**config.mk**
```make
export PLATFORM = asap7
export DESIGN_NAME = genius_round_engine
export DESIGN_NICKNAME = d
export VERILOG_FILES = /design/src/rtl/genius_round_engine.sv
export SDC_FILE = /design/constraint.sdc
export NUM_CORES = 1
export LEC_CHECK = 0
export BUFFER_PORTS_ARGS = -buffer_cell BUFx2_ASAP7_75t_R
export CAP_MARGIN = 20
export CORE_ASPECT_RATIO = 1.25
export CORE_MARGIN = 1.5
export CORE_UTILIZATION = 60
export CORNER = BC
export DETAILED_ROUTE_END_ITERATION = 12
export GPL_TIMING_DRIVEN = 1
export PLACE_DENSITY = 0.82
export SLEW_MARGIN = 20
export SYNTH_ARGS = -nofsm -noshare
export SYNTH_HDL_FRONTEND = slang
export SYNTH_SLANG_ARGS = --single-unit
```
**constraint.sdc**
```tcl
# times in ps, capacitances in fF
create_clock -name CLOCK_50 -period 690 [get_ports CLOCK_50]
set_clock_uncertainty 20 [all_clocks]
set_input_delay 103.5 -clock CLOCK_50 [delete_from_list [all_inputs] [get_ports CLOCK_50]]
set_output_delay 103.5 -clock CLOCK_50 [all_outputs]
set_load 1 [all_outputs]
```
**src/rtl/genius_round_engine.sv**
```systemverilog
// GENIUS (Simon) round engine: builds a random sequence, plays it on the LEDs and checks the user's keys.
// Optional `GENIUS_SPEEDUP_EN` shortens the show time as the sequence grows.
module genius_round_engine #(
  parameter int          P_LED     = 4,
  parameter int          P_DEPTH   = 16,
  parameter int          P_SHOW    = 25_000_000,
  parameter int          P_TIMEOUT = 250_000_000,
  parameter logic [15:0] P_SEED    = 16'hACE1
) (
  input  logic                         CLOCK_50,
  input  logic                         R,
  input  logic                         start,
  input  logic [$clog2(P_DEPTH+1)-1:0] setup,
  input  logic [P_LED-1:0]             key_i,
  output logic [P_LED-1:0]             leds,
  output logic [$clog2(P_DEPTH+1)-1:0] round,
  output logic [7:0]                   points,
  output logic                         end_FPGA,
  output logic                         end_User,
  output logic                         end_time,
  output logic                         lose,
  output logic                         win,
  output logic                         match,
  output logic                         busy
);
  localparam int RW   = $clog2(P_DEPTH + 1);
  localparam int LW   = (P_LED > 1) ? $clog2(P_LED) : 1;
  localparam int IW   = (P_DEPTH > 1) ? $clog2(P_DEPTH) : 1;
  localparam int TMAX = (P_SHOW > P_TIMEOUT) ? P_SHOW : P_TIMEOUT;
  localparam int TW   = $clog2(TMAX + 1);

  typedef enum logic [2:0] {
    S_IDLE, S_GEN, S_SHOW_ON, S_SHOW_OFF, S_WAIT_USER, S_WIN, S_LOSE
  } state_t;

  state_t        r_state, w_state_nxt;
  logic [15:0]   r_lfsr;
  logic [LW-1:0] r_mem [P_DEPTH];
  logic [RW-1:0] r_round, r_target, r_idx;
  logic [RW-1:0] w_round_nxt, w_target_nxt, w_idx_nxt;
  logic [TW-1:0] r_timer, w_timer_nxt;
  logic [P_LED-1:0] r_leds, w_leds_nxt;
  logic [7:0]    r_points, w_points_nxt;
  logic r_end_fpga, r_end_user, r_end_time, r_lose, r_win, r_match, r_busy;
  logic w_end_fpga_nxt, w_end_user_nxt, w_end_time_nxt, w_lose_nxt;
  logic w_win_nxt, w_match_nxt, w_busy_nxt;

  logic [LW-1:0]    w_step, w_first;
  logic [RW-1:0]    w_idx_inc, w_setup_clamp;
  logic             w_last;
  logic [P_LED-1:0] w_expect;
  logic [8:0]       w_psum;
  logic [31:0]      w_show_len, w_gap_len;
  logic [TW-1:0]    w_on_last, w_off_last;

  function automatic logic [P_LED-1:0] f_onehot(input logic [LW-1:0] s);
    f_onehot    = '0;
    f_onehot[s] = 1'b1;
  endfunction

`ifdef GENIUS_SPEEDUP_EN
  always_comb begin
    w_show_len = 32'(P_SHOW);
    if (32'(r_round) >= 32'd8)      w_show_len = 32'(P_SHOW) >> 2;
    else if (32'(r_round) >= 32'd4) w_show_len = 32'(P_SHOW) >> 1;
    if (w_show_len == 32'd0)        w_show_len = 32'd1;
  end
`else
  assign w_show_len = 32'(P_SHOW);
`endif

  assign w_gap_len  = (w_show_len > 32'd1) ? (w_show_len >> 1) : 32'd1;
  assign w_on_last  = TW'(w_show_len - 32'd1);
  assign w_off_last = TW'(w_gap_len - 32'd1);

  assign w_step    = r_lfsr[LW-1:0];
  // In the very first GEN the step is being written this cycle, so bypass the memory.
  assign w_first   = (r_round == '0) ? w_step : r_mem[0];
  assign w_idx_inc = r_idx + 1'b1;
  assign w_last    = (r_idx == r_round - 1'b1);
  assign w_expect  = f_onehot(r_mem[r_idx[IW-1:0]]);
  assign w_psum    = {1'b0, r_points} + 9'(r_round);

  always_comb begin
    w_setup_clamp = setup;
    if (setup == '0)               w_setup_clamp = RW'(1);
    else if (setup > RW'(P_DEPTH)) w_setup_clamp = RW'(P_DEPTH);
  end

  always_comb begin
    w_state_nxt    = r_state;
    w_round_nxt    = r_round;
    w_target_nxt   = r_target;
    w_idx_nxt      = r_idx;
    w_timer_nxt    = r_timer;
    w_leds_nxt     = r_leds;
    w_points_nxt   = r_points;
    w_end_fpga_nxt = 1'b0;
    w_end_user_nxt = 1'b0;
    w_match_nxt    = 1'b0;
    w_end_time_nxt = r_end_time;
    w_lose_nxt     = r_lose;
    w_win_nxt      = r_win;
    case (r_state)
      S_IDLE, S_WIN, S_LOSE: begin
        if (start) begin
          w_target_nxt   = w_setup_clamp;
          w_round_nxt    = '0;
          w_points_nxt   = '0;
          w_win_nxt      = 1'b0;
          w_lose_nxt     = 1'b0;
          w_end_time_nxt = 1'b0;
          w_state_nxt    = S_GEN;
        end
      end
      S_GEN: begin
        w_round_nxt = r_round + 1'b1;
        w_idx_nxt   = '0;
        w_timer_nxt = '0;
        w_leds_nxt  = f_onehot(w_first);
        w_state_nxt = S_SHOW_ON;
      end
      S_SHOW_ON: begin
        if (r_timer == w_on_last) begin
          w_timer_nxt = '0;
          w_leds_nxt  = '0;
          w_state_nxt = S_SHOW_OFF;
        end else begin
          w_timer_nxt = r_timer + 1'b1;
        end
      end
      S_SHOW_OFF: begin
        if (r_timer == w_off_last) begin
          w_timer_nxt = '0;
          if (!w_last) begin
            w_idx_nxt   = w_idx_inc;
            w_leds_nxt  = f_onehot(r_mem[w_idx_inc[IW-1:0]]);
            w_state_nxt = S_SHOW_ON;
          end else begin
            w_end_fpga_nxt = 1'b1;
            w_idx_nxt      = '0;
            w_state_nxt    = S_WAIT_USER;
          end
        end else begin
          w_timer_nxt = r_timer + 1'b1;
        end
      end
      S_WAIT_USER: begin
        // A correct key on the timeout cycle wins over the timeout.
        if (key_i == '0) begin
          if (r_timer == TW'(P_TIMEOUT - 1)) begin
            w_end_time_nxt = 1'b1;
            w_state_nxt    = S_LOSE;
          end else begin
            w_timer_nxt = r_timer + 1'b1;
          end
        end else if (key_i == w_expect) begin
          w_match_nxt = 1'b1;
          w_timer_nxt = '0;
          if (w_last) begin
            w_end_user_nxt = 1'b1;
            w_points_nxt   = w_psum[8] ? 8'hFF : w_psum[7:0];
            if (r_round == r_target) begin
              w_win_nxt   = 1'b1;
              w_state_nxt = S_WIN;
            end else begin
              w_state_nxt = S_GEN;
            end
          end else begin
            w_idx_nxt = w_idx_inc;
          end
        end else begin
          w_lose_nxt  = 1'b1;
          w_state_nxt = S_LOSE;
        end
      end
      default: w_state_nxt = S_IDLE;
    endcase
    w_busy_nxt = !(w_state_nxt inside {S_IDLE, S_WIN, S_LOSE});
  end

  always_ff @(posedge CLOCK_50 or posedge R) begin
    if (R) begin
      r_state    <= S_IDLE;
      r_lfsr     <= P_SEED;
      r_round    <= '0;
      r_target   <= '0;
      r_idx      <= '0;
      r_timer    <= '0;
      r_leds     <= '0;
      r_points   <= '0;
      r_end_fpga <= 1'b0;
      r_end_user <= 1'b0;
      r_end_time <= 1'b0;
      r_lose     <= 1'b0;
      r_win      <= 1'b0;
      r_match    <= 1'b0;
      r_busy     <= 1'b0;
    end else begin
      r_state    <= w_state_nxt;
      r_lfsr     <= {r_lfsr[14:0], r_lfsr[15] ^ r_lfsr[13] ^ r_lfsr[12] ^ r_lfsr[10]};
      r_round    <= w_round_nxt;
      r_target   <= w_target_nxt;
      r_idx      <= w_idx_nxt;
      r_timer    <= w_timer_nxt;
      r_leds     <= w_leds_nxt;
      r_points   <= w_points_nxt;
      r_end_fpga <= w_end_fpga_nxt;
      r_end_user <= w_end_user_nxt;
      r_end_time <= w_end_time_nxt;
      r_lose     <= w_lose_nxt;
      r_win      <= w_win_nxt;
      r_match    <= w_match_nxt;
      r_busy     <= w_busy_nxt;
    end
  end

  always_ff @(posedge CLOCK_50) begin
    if (r_state == S_GEN) r_mem[r_round[IW-1:0]] <= w_step;
  end

  assign leds     = r_leds;
  assign round    = r_round;
  assign points   = r_points;
  assign end_FPGA = r_end_fpga;
  assign end_User = r_end_user;
  assign end_time = r_end_time;
  assign lose     = r_lose;
  assign win      = r_win;
  assign match    = r_match;
  assign busy     = r_busy;
endmodule

```
==> metrics.csv, run 1 <==
stage;metric;value;unit
outcome;status;finished clean;
sta;Final Hold Fails;0;
clocking;TritonCTS clock tree;built;
setup_path;reg2reg setup slack;254;ps
route;Via-to-Cell Ratio;7.36;
power_and_ir_drop;sequential share of power;29.5;%
power_and_ir_drop;Sw Ratio;36.8;%
setup_path;Crit path arrival time;470;ps
place;RePlAce Congestion;0.557;
power_and_ir_drop;PD cells;10400;nW/um2
setup_path;Worst Setup SP;r_idx[0]$_DFFE_PP0P_;
yosys;Synth area leaders;DFFASRHQNx1 (31%), DFFHQNx1 (9.4%), NAND2x1 (6.2%), OA21x2 (6.2%), OA211x2 (5.2%);
global_routing;gr ovfl total;0;
cells_and_area;Post-Layout Cell Count;976;
place;Placed Area;105;um2
yosys;Simple-Gate Fraction of Synth Area;22.4;%
clocking;postcts setup bufs;0;
route;First DRT Iteration DRCs;157;
setup_path;Crit Path Category;flop to flop;
yosys;largest family of logic cells by synthesized area;compound AO/OA/AOI/OAI gates;
yosys;Distinct cells, synth;37;
yosys;sequential area share after synthesis;40.5;%
cells_and_area;area grow syn2layout;11.7;%
cells_and_area;final core utilization;68.7;%
sta;Slew HR;42.8;%
place;Port-buffer cells;35;
yosys;post-synth top area share;31.1;%
setup_path;Worst EP required;724;ps
cells_and_area;FILL cells;800;
cells_and_area;Nets;874;
sta;Setup TNS Final;0;ps
yosys;Synth area leader;DFFASRHQNx1;
power_and_ir_drop;Worst IR Drop VDD;3010;uV
power_and_ir_drop;internal power;0.728;mW
sta;Final setup viols;0;
clocking;hold buffers post-CTS;0;
place;pre-CTS setup slack;272;ps
setup_path;crit start category;flop;
clocking;post-cts resize count;0;
power_and_ir_drop;Power, Total;1.15;mW
yosys;XOR/XNOR share of the synthesized area;3.24;%
yosys;Compound-Gate Fraction of Synth Area;24.8;%
setup_path;Reg2Reg Depth;9;
setup_path;FF-to-FF End;r_timer[5]$_DFFE_PP0P_;
clocking;Worst-Skew Late Latency;67;ps
power_and_ir_drop;Psw;0.424;mW
clocking;Clock Sink Count;113;
cells_and_area;share of layout cells above drive strength 1;29.1;%
sta;Slew Viols, Final;0;
yosys;synthesized cell area;98.9;um2
yosys;asr flop ratio synth;71.7;%
cells_and_area;Ant. Diodes;0;
sta;min Tclk post-route;436;ps
route;Post-DRT Antenna Nets;0;
setup_path;Critical Path End;r_timer[5]$_DFFE_PP0P_;
yosys;Avg Inst Size Synth;0.130;um2
sta;Fin Hold WS;9.49;ps
clocking;H-tree Lvls;4;
place;Placed Cells incl. Taps;944;
setup_path;Crit Reg-Reg Startpoint;r_idx[0]$_DFFE_PP0P_;
cells_and_area;Design Area, Final;110;um2
sta;unrepaired setup endpoints after global routing;no;
route;# DRC;0;
route;total wire length;1910;um
route;DR pass1 iterations;5;
route;vias;7179;
yosys;Syn Inst Count;762;
sta;fin crit share;63.3;%
setup_path;CP max FO;21;
die;Starting Density;61.5;%
global_routing;gr usage total;9.27;%
global_routing;first-pass GRT wire length;3080;um
yosys;register bit total from synthesis;113;
place;DP Wirelength;1440;um
job;max-cap check violation count;0;
clocking;clk buf depth;2;
sta;f_max;2290;MHz
clocking;Reg clk slew, reported paths;11;ps
die;Die ar.;251;um2
worst_hold_path;hold crit path type;flop to flop;
global_routing;vias in the first global route;6619;
die;Die Wd;14.5;um
setup_path;CP endpoint kind;flop;
sta;worst setup margin;254;ps
die;Core Box Area;161;um2
route;drt wl/cell;1.96;um
clocking;root buf cell;BUFx4;
clocking;CTS Buf Count;17;
power_and_ir_drop;Static Leak;60.9;nW
yosys;synthesized-area fraction occupied by adder cells;0.885;%
power_and_ir_drop;Comb power frac;44.3;%
die;I/O pins;36;
sta;Worst-Margin Slew;183;ps
global_routing;largest net degree at the start of global routing;62;
yosys;dominant register cell in the synthesized netlist;DFFASRHQNx1;
die;DIE HEIGHT;17.4;um
die;Rows;52;
power_and_ir_drop;clock share of power;26.2;%
yosys;Yosys Warn Count;1;
## cell usage in the layout, fill, tap and decap left out, drive strengths merged
cell,netlist,final
AND2,31,31
OR2,22,22
OA211,44,44
NAND2,70,70
AOI221,2,2
AND5,5,5
OA33,4,4
OR5,6,6
AOI21,12,12
TIEHI,1,81
NOR2,24,24
AO22,5,5
AO32,8,8
XOR2,9,9
AND3,27,27
OR3,37,37
AOI211,3,3
AO221,4,4
OR4,10,10
DFFHQN,32,32
FA,3,3
AO31,2,2
DFFASRHQN,81,81
XNOR2,11,11
AND4,9,9
OAI22,2,2
OAI21,19,19
NOR3,3,3
INV,116,121
OA21,60,60
MAJ,2,2
BUF,39,64
AO21,59,59
## worst min-delay path by stage
stage | endpoint | startpoint | cells past startpoint | slack, ps
6_report | r_lfsr[6]$_DFF_PP1_ | r_lfsr[5]$_DFF_PP1_ | 1 | 9
5_1_grt | r_lfsr[3]$_DFF_PP0_ | r_lfsr[2]$_DFF_PP0_ | 1 | 10
4_1_cts | r_lfsr[3]$_DFF_PP0_ | r_lfsr[2]$_DFF_PP0_ | 1 | 10
3_5_place_dp | r_lfsr[6]$_DFF_PP1_ | r_lfsr[5]$_DFF_PP1_ | 1 | 11
3_3_place_gp | r_lfsr[4]$_DFF_PP0_ | r_lfsr[3]$_DFF_PP0_ | 1 | 11
2_1_floorplan | r_lfsr[10]$_DFF_PP1_ | r_lfsr[9]$_DFF_PP0_ | 1 | 11
## flip-flops by register name (all words and copies together), names as in the netlist, 3 cells and up
register and flops:
leds 4, points 8, r_idx 5, r_lfsr 16, r_mem 32, r_state 3
r_target 5, r_timer 28, round 5
## critical path, stage by stage, from the launching register on
cell and delay [ps]:
DFFASRHQNx1 85, INVx1 57, NAND2x1 14, OA33x2 37
AND2x2 17, OR5x1 41, AND3x1 28, AO21x1 57
OA211x2 41, OR2x2 17
## cell type report
| class | count | area (um2) | share of cell area (%) |
|---|---|---|---|
| multi-input combinational | 493 | 50.8 | 46.0 |
| sequential | 113 | 40.0 | 36.3 |
| inverter | 116 | 5.09 | 4.61 |
| clock buffer | 27 | 4.99 | 4.51 |
| tie | 81 | 3.54 | 3.21 |
| tap | 104 | 3.03 | 2.75 |
| timing repair buffer | 37 | 2.73 | 2.47 |
| clock inverter | 5 | 0.277 | 0.251 |
## metal layers
layer | vias to the layer above | track usage, % | routed length (um)
M2 | 3950 | 18.4 | 614
M3 | 450 | 21.5 | 1090
M1 | 2708 | - | -
M5 | 2 | 2.28 | 42
M4 | 69 | 2.57 | 162
M6 | 0 | 0 | 0
M7 | - | 0 | 0
## power by group through the flow
stage | clock network, mW | registers (mW) | logic [mW]
6_report | 0.302 | 0.340 | 0.510
5_1_grt | 0.312 | 0.343 | 0.531
4_1_cts | 0.303 | 0.339 | 0.508
3_5_place_dp | 0 | 0.344 | 0.506
3_3_place_gp | 0 | 0.343 | 0.497
2_1_floorplan | 0 | 0.315 | 0.483
## cell usage after synthesis (all sizes together), types with 22 or more instances
library cell and instances:
DFFASRHQN 81, AO21 59, AND3 27, AND2 31, NOR2 24, OA21 60
OA211 44, OR3 37, NAND2 70, INV 116, OR2 22, DFFHQN 32
BUF 39
## logic make-up (layout without fill, tap and decap cells)
group           count (synthesis)  after routing
xor+xnor                       20             20
fa+ha+maj                       5              5
compound gates                224            224
buf+inv                       155            185
other cells                     1             81
flops                         113            113
simple gates                  244            244
(Power assumes the default switching activity.)
==> run 2: changes to the inputs <==
--- a/config.mk
+++ b/config.mk
@@ -9,11 +9,11 @@
 export CAP_MARGIN = 20
 export CORE_ASPECT_RATIO = 1.25
 export CORE_MARGIN = 1.5
-export CORE_UTILIZATION = 60
+export CORE_UTILIZATION = 56
 export CORNER = BC
 export DETAILED_ROUTE_END_ITERATION = 12
 export GPL_TIMING_DRIVEN = 1
-export PLACE_DENSITY = 0.82
+export PLACE_DENSITY = 0.81
 export SLEW_MARGIN = 20
 export SYNTH_ARGS = -nofsm -noshare
 export SYNTH_HDL_FRONTEND = slang
==> constraint.sdc (replaced) <==
# times in ps, capacitances in fF
create_clock -name CLOCK_50 -period 400 [get_ports CLOCK_50]
set_clock_uncertainty 20 [all_clocks]
set_input_delay 60 -clock CLOCK_50 [delete_from_list [all_inputs] [get_ports CLOCK_50]]
set_output_delay 60 -clock CLOCK_50 [all_outputs]
set_load 1 [all_outputs]
==> run 2 against run 1 <==
Compared with the run above: critical path depth is 1 higher; cell area is 2.0% higher; core utilization is 3.4 points lower; sequential share of layout area is 0.69 points lower; register-to-register slack worse by 250 ps; critical endpoint is now r_timer[16]$_DFFE_PP0P_; largest power group unchanged.
==> metrics.csv, run 2 (synthesis gave the netlist of run 1 again) <==
stage;metric;value;unit;change
outcome;status;finished clean;;
cells_and_area;Ant. Diodes;0;;unchanged
sta;Slew HR;66.9;%;+24 points
route;# DRC;0;;unchanged
route;DR pass1 iterations;4;;-1
clocking;Clock Sink Count;113;;unchanged
die;Die ar.;266;um2;+5.8%
place;Port-buffer cells;35;;unchanged
clocking;H-tree Lvls;4;;unchanged
cells_and_area;FILL cells;905;;+13%
cells_and_area;most common cell after layout, fill and taps aside;INVx1;;
sta;f_max;2550;MHz;+11%
cells_and_area;Post-Layout Cell Count;997;;+2.2%
worst_hold_path;hold_sp;setup[1];;
place;pre-CTS setup slack;18.2;ps;-253 ps
place;DP Wirelength;1450;um;+0.92%
die;Starting Density;57.3;%;-4.2 points
setup_path;CP endpoint kind;flop;;
route;drt wl/cell;1.99;um;+1.5%
cells_and_area;highest-count cells in the layout ignoring fill and taps;INVx1 (115), DFFASRHQNx1 (81), TIEHIx1 (81);;
global_routing;largest net degree at the start of global routing;56;;-9.7%
setup_path;slowest stage delay, CP;48;ps;-38 ps
job;max-cap check violation count;0;;unchanged
worst_hold_path;hold crit path type;primary input to flop;;
route;vias;7260;;+1.1%
global_routing;vias in the first global route;6510;;-1.6%
die;Rows;54;;+3.8%
route;Post-DRT Antenna Nets;0;;unchanged
clocking;root buf cell;BUFx4;;
route;First DRT Iteration DRCs;188;;+20%
route;Via-to-Cell Ratio;7.28;;-1.0%
setup_path;Worst EP required;426;ps;-298 ps
clocking;Reg clk slew, reported paths;10;ps;about the same
clocking;Worst-Skew Late Latency;65;ps;-2 ps
global_routing;first-pass GRT wire length;3170;um;+2.9%
die;I/O pins;36;;unchanged
cells_and_area;area grow syn2layout;13.9;%;
place;Placed Cells incl. Taps;961;;+1.8%
setup_path;CP max FO;55;;+160%
power_and_ir_drop;Worst IR Drop VDD;5030;uV;+67%
setup_path;reg2reg setup slack;8;ps;-246 ps
setup_path;slowest CP cell;AOI221x1;;
cells_and_area;share of layout cells above drive strength 1;30.9;%;+1.8 points
global_routing;gr ovfl total;0;;unchanged
clocking;CTS Buf Count;17;;unchanged
setup_path;family with the most delay on the worst path;simple AND/OR/NAND/NOR gates;;
sta;min Tclk post-route;392;ps;-44.5 ps
die;Core Box Area;172;um2;+7.3%
sta;Final Hold Fails;0;;unchanged
sta;Slew Viols, Final;0;;unchanged
sta;fin crit share;98.0;%;+35 points
setup_path;Crit path arrival time;418;ps;-53 ps
sta;Setup TNS Final;0;ps;unchanged
worst_hold_path;WHS Path Cells;4;;+3
setup_path;Crit Reg-Reg Startpoint;r_idx[1]$_DFFE_PP0P_;;
setup_path;Crit Path Category;flop to flop;;
setup_path;Reg2Reg Depth;10;;+1
setup_path;FF-to-FF End;r_timer[16]$_DFFE_PP0P_;;
sta;Final setup viols;0;;unchanged
cells_and_area;Nets;891;;+1.9%
clocking;TritonCTS clock tree;built;;
sta;worst setup margin;8.02;ps;-246 ps
setup_path;crit-path cells;BUFx6f > NAND2x1 > OA211x2 > OA33x2 > AND2x2 > OR5x1 > AND3x1 > AOI221x1 > AND5x1 > AO21x1;;
power_and_ir_drop;Static Leak;63.1;nW;+3.6%
cells_and_area;Largest register FFs;32;;unchanged
die;DIE HEIGHT;17.9;um;+2.9%
clocking;clk buf depth;2;;unchanged
power_and_ir_drop;Power, Total;2.07;mW;+79%
die;Die Wd;14.9;um;+2.8%
global_routing;gr usage total;9.09;%;-0.18 points
setup_path;crit start category;flop;;
route;total wire length;1980;um;+3.7%
sta;unrepaired setup endpoints after global routing;no;;
place;RePlAce Congestion;0.567;;+1.9%
power_and_ir_drop;PD cells;18300;nW/um2;+76%
setup_path;CP bufs+invs;1;;unchanged
sta;Worst-Margin Slew;106;ps;-76.9 ps
worst_hold_path;end of the worst hold path;r_target[1]$_DFFE_PP0P_;;
-- run 2: power by group --
group	total, mW	internal, mW	switching, mW
sequential	0.562	0.472	0.0901
combinational	0.933	0.459	0.474
clock	0.571	0.385	0.186
total	2.07	1.32	0.749
-- run 2: per-layer routing --
metal | vias up | GRT usage [%] | wire, um
M1 | 2742 | - | -
M6 | 0 | 0 | 0
M7 | - | 0 | 0
M4 | 49 | 2.20 | 166
M3 | 416 | 19.9 | 1070
M2 | 4053 | 19.8 | 704
M5 | 0 | 2.11 | 44
-- run 2: per-stage QoR --
| step | utilization, % | hold WS (ps) | area (um2) |
|---|---|---|---|
| after global routing | 65.3 | 1.71 | 113 |
| after global placement | 61.8 | 11.0 | 106 |
| after floorplan | - | 10.8 | 102 |
| final | 65.3 | 3.72 | 113 |
| after CTS | 65.3 | 0.132 | 113 |
| after detailed placement | 61.8 | 11.3 | 106 |
-- run 2: timing repair --
action,4_1_cts,5_1_grt
hold endpoints to repair,10,1
setup buffers,0,0
endpoints found under the setup margin,0,4
hold buffers,3,1
gates resized for setup,0,1
-- run 2: worst max-delay path by stage --
stage	startpoint	end	slack (ps)	depth (start not counted)
2_1_floorplan	r_timer[2]$_DFFE_PP0P_	r_timer[20]$_DFFE_PP0P_	33	10
3_3_place_gp	r_idx[1]$_DFFE_PP0P_	r_timer[9]$_DFFE_PP0P_	20	10
3_5_place_dp	r_idx[1]$_DFFE_PP0P_	r_timer[9]$_DFFE_PP0P_	18	10
4_1_cts	r_idx[1]$_DFFE_PP0P_	r_timer[17]$_DFFE_PP0P_	14	10
5_1_grt	r_idx[1]$_DFFE_PP0P_	r_timer[16]$_DFFE_PP0P_	6	10
6_report	r_idx[1]$_DFFE_PP0P_	r_timer[16]$_DFFE_PP0P_	8	10
-- run 2: worst min-delay path: stages --
cell	delay [ps]
BUFx2	12
INVx1	5
OR3x1	12
OAI21x1	6
-- run 2: cell type report --
class / instances / area (um2) / share of cell area [%]
multi-input combinational: 493 / 50.8 / 45.1
tap: 108 / 3.15 / 2.80
inverter: 116 / 5.09 / 4.52
tie: 81 / 3.54 / 3.15
timing repair buffer: 54 / 4.21 / 3.74
sequential: 113 / 40.0 / 35.6
clock inverter: 5 / 0.379 / 0.337
clock buffer: 27 / 5.42 / 4.82
==> run 3: changes to the inputs <==
--- a/config.mk
+++ b/config.mk
@@ -9,11 +9,11 @@
 export CAP_MARGIN = 20
 export CORE_ASPECT_RATIO = 1.25
 export CORE_MARGIN = 1.5
-export CORE_UTILIZATION = 56
+export CORE_UTILIZATION = 40
 export CORNER = BC
 export DETAILED_ROUTE_END_ITERATION = 12
 export GPL_TIMING_DRIVEN = 1
-export PLACE_DENSITY = 0.81
+export PLACE_DENSITY = 0.62
 export SLEW_MARGIN = 20
 export SYNTH_ARGS = -nofsm -noshare
 export SYNTH_HDL_FRONTEND = slang
==> run 3 against run 2 <==
Compared with the run above: maximum frequency increased by 2.6%; non-clock buffer count increased by 2; first-iteration DRC count increased by 18%; wire length increased by 3.1%; combinational power increased by 0.4%; clock power increased by 17%; via count decreased by 3.5%.
==> metrics.csv, run 3 (synthesis gave the netlist of run 1 again) <==
stage;metric;value;unit;change
outcome;status;finished clean;;
die;DIE HEIGHT;20.6;um;+15%
route;Via-to-Cell Ratio;6.87;;-5.6%
clocking;Worst-Skew Late Latency;62;ps;-2 ps
setup_path;Crit path arrival time;419;ps;about the same
die;Die Wd;17.1;um;+15%
cells_and_area;FILL cells;1263;;+40%
job;max-cap check violation count;0;;unchanged
global_routing;vias in the first global route;6292;;-3.3%
power_and_ir_drop;Worst IR Drop VDD;5730;uV;+14%
power_and_ir_drop;PD cells;18900;nW/um2;+3.2%
sta;Final Hold Fails;0;;unchanged
sta;fin crit share;95.5;%;-2.5 points
die;Starting Density;40.7;%;-17 points
global_routing;first-pass GRT wire length;3210;um;+1.3%
global_routing;largest net degree at the start of global routing;43;;-23%
cells_and_area;Ant. Diodes;0;;unchanged
sta;Slew Viols, Final;0;;unchanged
place;RePlAce Congestion;0.574;;+1.2%
cells_and_area;final core utilization;47.2;%;-18 points
sta;Final setup viols;0;;unchanged
clocking;postcts setup bufs;0;;unchanged
setup_path;crit start category;flop;;
cells_and_area;area grow syn2layout;15.8;%;
cells_and_area;most common cell after layout, fill and taps aside;INVx1;;
place;Placed Cells incl. Taps;983;;+2.3%
sta;unrepaired setup endpoints after global routing;no;;
global_routing;gr usage total;7.12;%;-2.0 points
clocking;root buf cell;BUFx4;;
sta;f_max;2620;MHz;+2.6%
route;drt wl/cell;2.00;um;+0.85%
setup_path;Worst EP required;437;ps;+11 ps
sta;min Tclk post-route;382;ps;-10.1 ps
clocking;H-tree Lvls;4;;unchanged
die;Die ar.;351;um2;+32%
route;First DRT Iteration DRCs;222;;+18%
setup_path;CP endpoint kind;flop;;
worst_hold_path;hold crit path type;primary input to flop;;
clocking;clk buf depth;2;;unchanged
setup_path;Most common cell on crit path;OR5x1;;
route;Post-DRT Antenna Nets;0;;unchanged
cells_and_area;Nets;893;;+0.22%
route;total wire length;2040;um;+3.1%
die;Core Box Area;243;um2;+41%
route;DR pass1 iterations;4;;unchanged
clocking;Reg clk slew, reported paths;11;ps;about the same
die;I/O pins;36;;unchanged
route;# DRC;0;;unchanged
place;pre-CTS setup slack;24.6;ps;+6.41 ps
setup_path;slowest CP cell;DFFASRHQNx1;;
sta;worst setup margin;18.1;ps;+10.1 ps
setup_path;CP max FO;15;;-73%
place;DP Wirelength;1540;um;+6.3%
die;Rows;64;;+19%
clocking;TritonCTS clock tree;built;;
global_routing;gr ovfl total;0;;unchanged
sta;Worst-Margin Slew;171;ps;+65.3 ps
cells_and_area;share of layout cells above drive strength 1;31.0;%;+0.043 points
place;Port-buffer cells;35;;unchanged
cells_and_area;highest-count cells in the layout ignoring fill and taps;INVx1 (115), DFFASRHQNx1 (81), TIEHIx1 (81);;
setup_path;slowest stage delay, CP;49;ps;about the same
power_and_ir_drop;Power, Total;2.17;mW;+4.9%
cells_and_area;Largest register FFs;32;;unchanged
place;Placed Area;107;um2;+0.77%
cells_and_area;Design Area, Final;114;um2;+1.6%
sta;Slew HR;46.5;%;-20 points
clocking;Clock Sink Count;113;;unchanged
setup_path;Crit Path Category;flop to flop;;
sta;Setup TNS Final;0;ps;unchanged
cells_and_area;Post-Layout Cell Count;1019;;+2.2%
clocking;post-cts resize count;0;;unchanged
sta;Fin Hold WS;8.15;ps;+4.43 ps
power_and_ir_drop;Static Leak;64.5;nW;+2.3%
clocking;CTS Buf Count;17;;unchanged
route;vias;7003;;-3.5%
setup_path;reg2reg setup slack;18;ps;+10 ps
setup_path;crit-path cells;OR5x1 > OR5x1 > OR4x1 > OR3x1 > OR3x1 > OR4x1 > AO21x2 > OR5x1 > AND3x2;;
## run 3: report_power, final
part	leakage (nW)	switching (mW)	internal (mW)
sequential	13.3	0.0914	0.471
clock	6.59	0.203	0.462
combinational	44.7	0.472	0.466
## run 3: metal layers
| layer | global-route usage, % | up-vias | share of wire [%] | wire length, um |
|---|---|---|---|---|
| M1 | - | 2746 | - | - |
| M2 | 16.6 | 3965 | 41 | 839 |
| M3 | 14.5 | 252 | 52 | 1060 |
| M4 | 1.73 | 38 | 5.4 | 110 |
| M5 | 1.75 | 2 | 1.8 | 37 |
| M6 | 0 | 0 | 0 | 0 |
| M7 | 0 | - | 0 | 0 |
## run 3: area by class of cell
type                    count  area (um2)  area share, %
repair buffers             56        4.45           3.89
clock buffers              26        6.31           5.52
clock inverters             6       0.539          0.471
inverters                 116        5.09           4.45
tie cells                  81        3.54           3.10
well taps                 128        3.73           3.26
flip-flops and latches    113        40.0           35.0
multi-input cells         493        50.8           44.3
## run 3: worst paths after layout
kind,startpoint,to,cells after the start
setup / recovery,r_timer[3]$_DFFE_PP0P_,r_timer[26]$_DFFE_PP0P_,9
hold / removal,setup[4],r_target[3]$_DFFE_PP0P_,4
setup reg to reg,r_timer[3]$_DFFE_PP0P_,r_timer[26]$_DFFE_PP0P_,9
hold reg to reg,r_lfsr[8]$_DFF_PP0_,r_lfsr[9]$_DFF_PP0_,1
max in group asynchronous,R,r_idx[0]$_DFFE_PP0P_,3
min in group asynchronous,R,r_lfsr[9]$_DFF_PP0_,2
## run 3: critical path: cells and delay by family (launching register included)
| kind | cells | cell delay, ps |
|---|---|---|
| flops | 1 | 49 |
| compound gates | 1 | 37 |
| simple gates | 8 | 267 |
## run 3: repair_timing
action / CTS / global route
endpoints found under the hold margin: 4 / 0
endpoints found under the setup margin: 0 / 0
hold buffers: 4 / 0
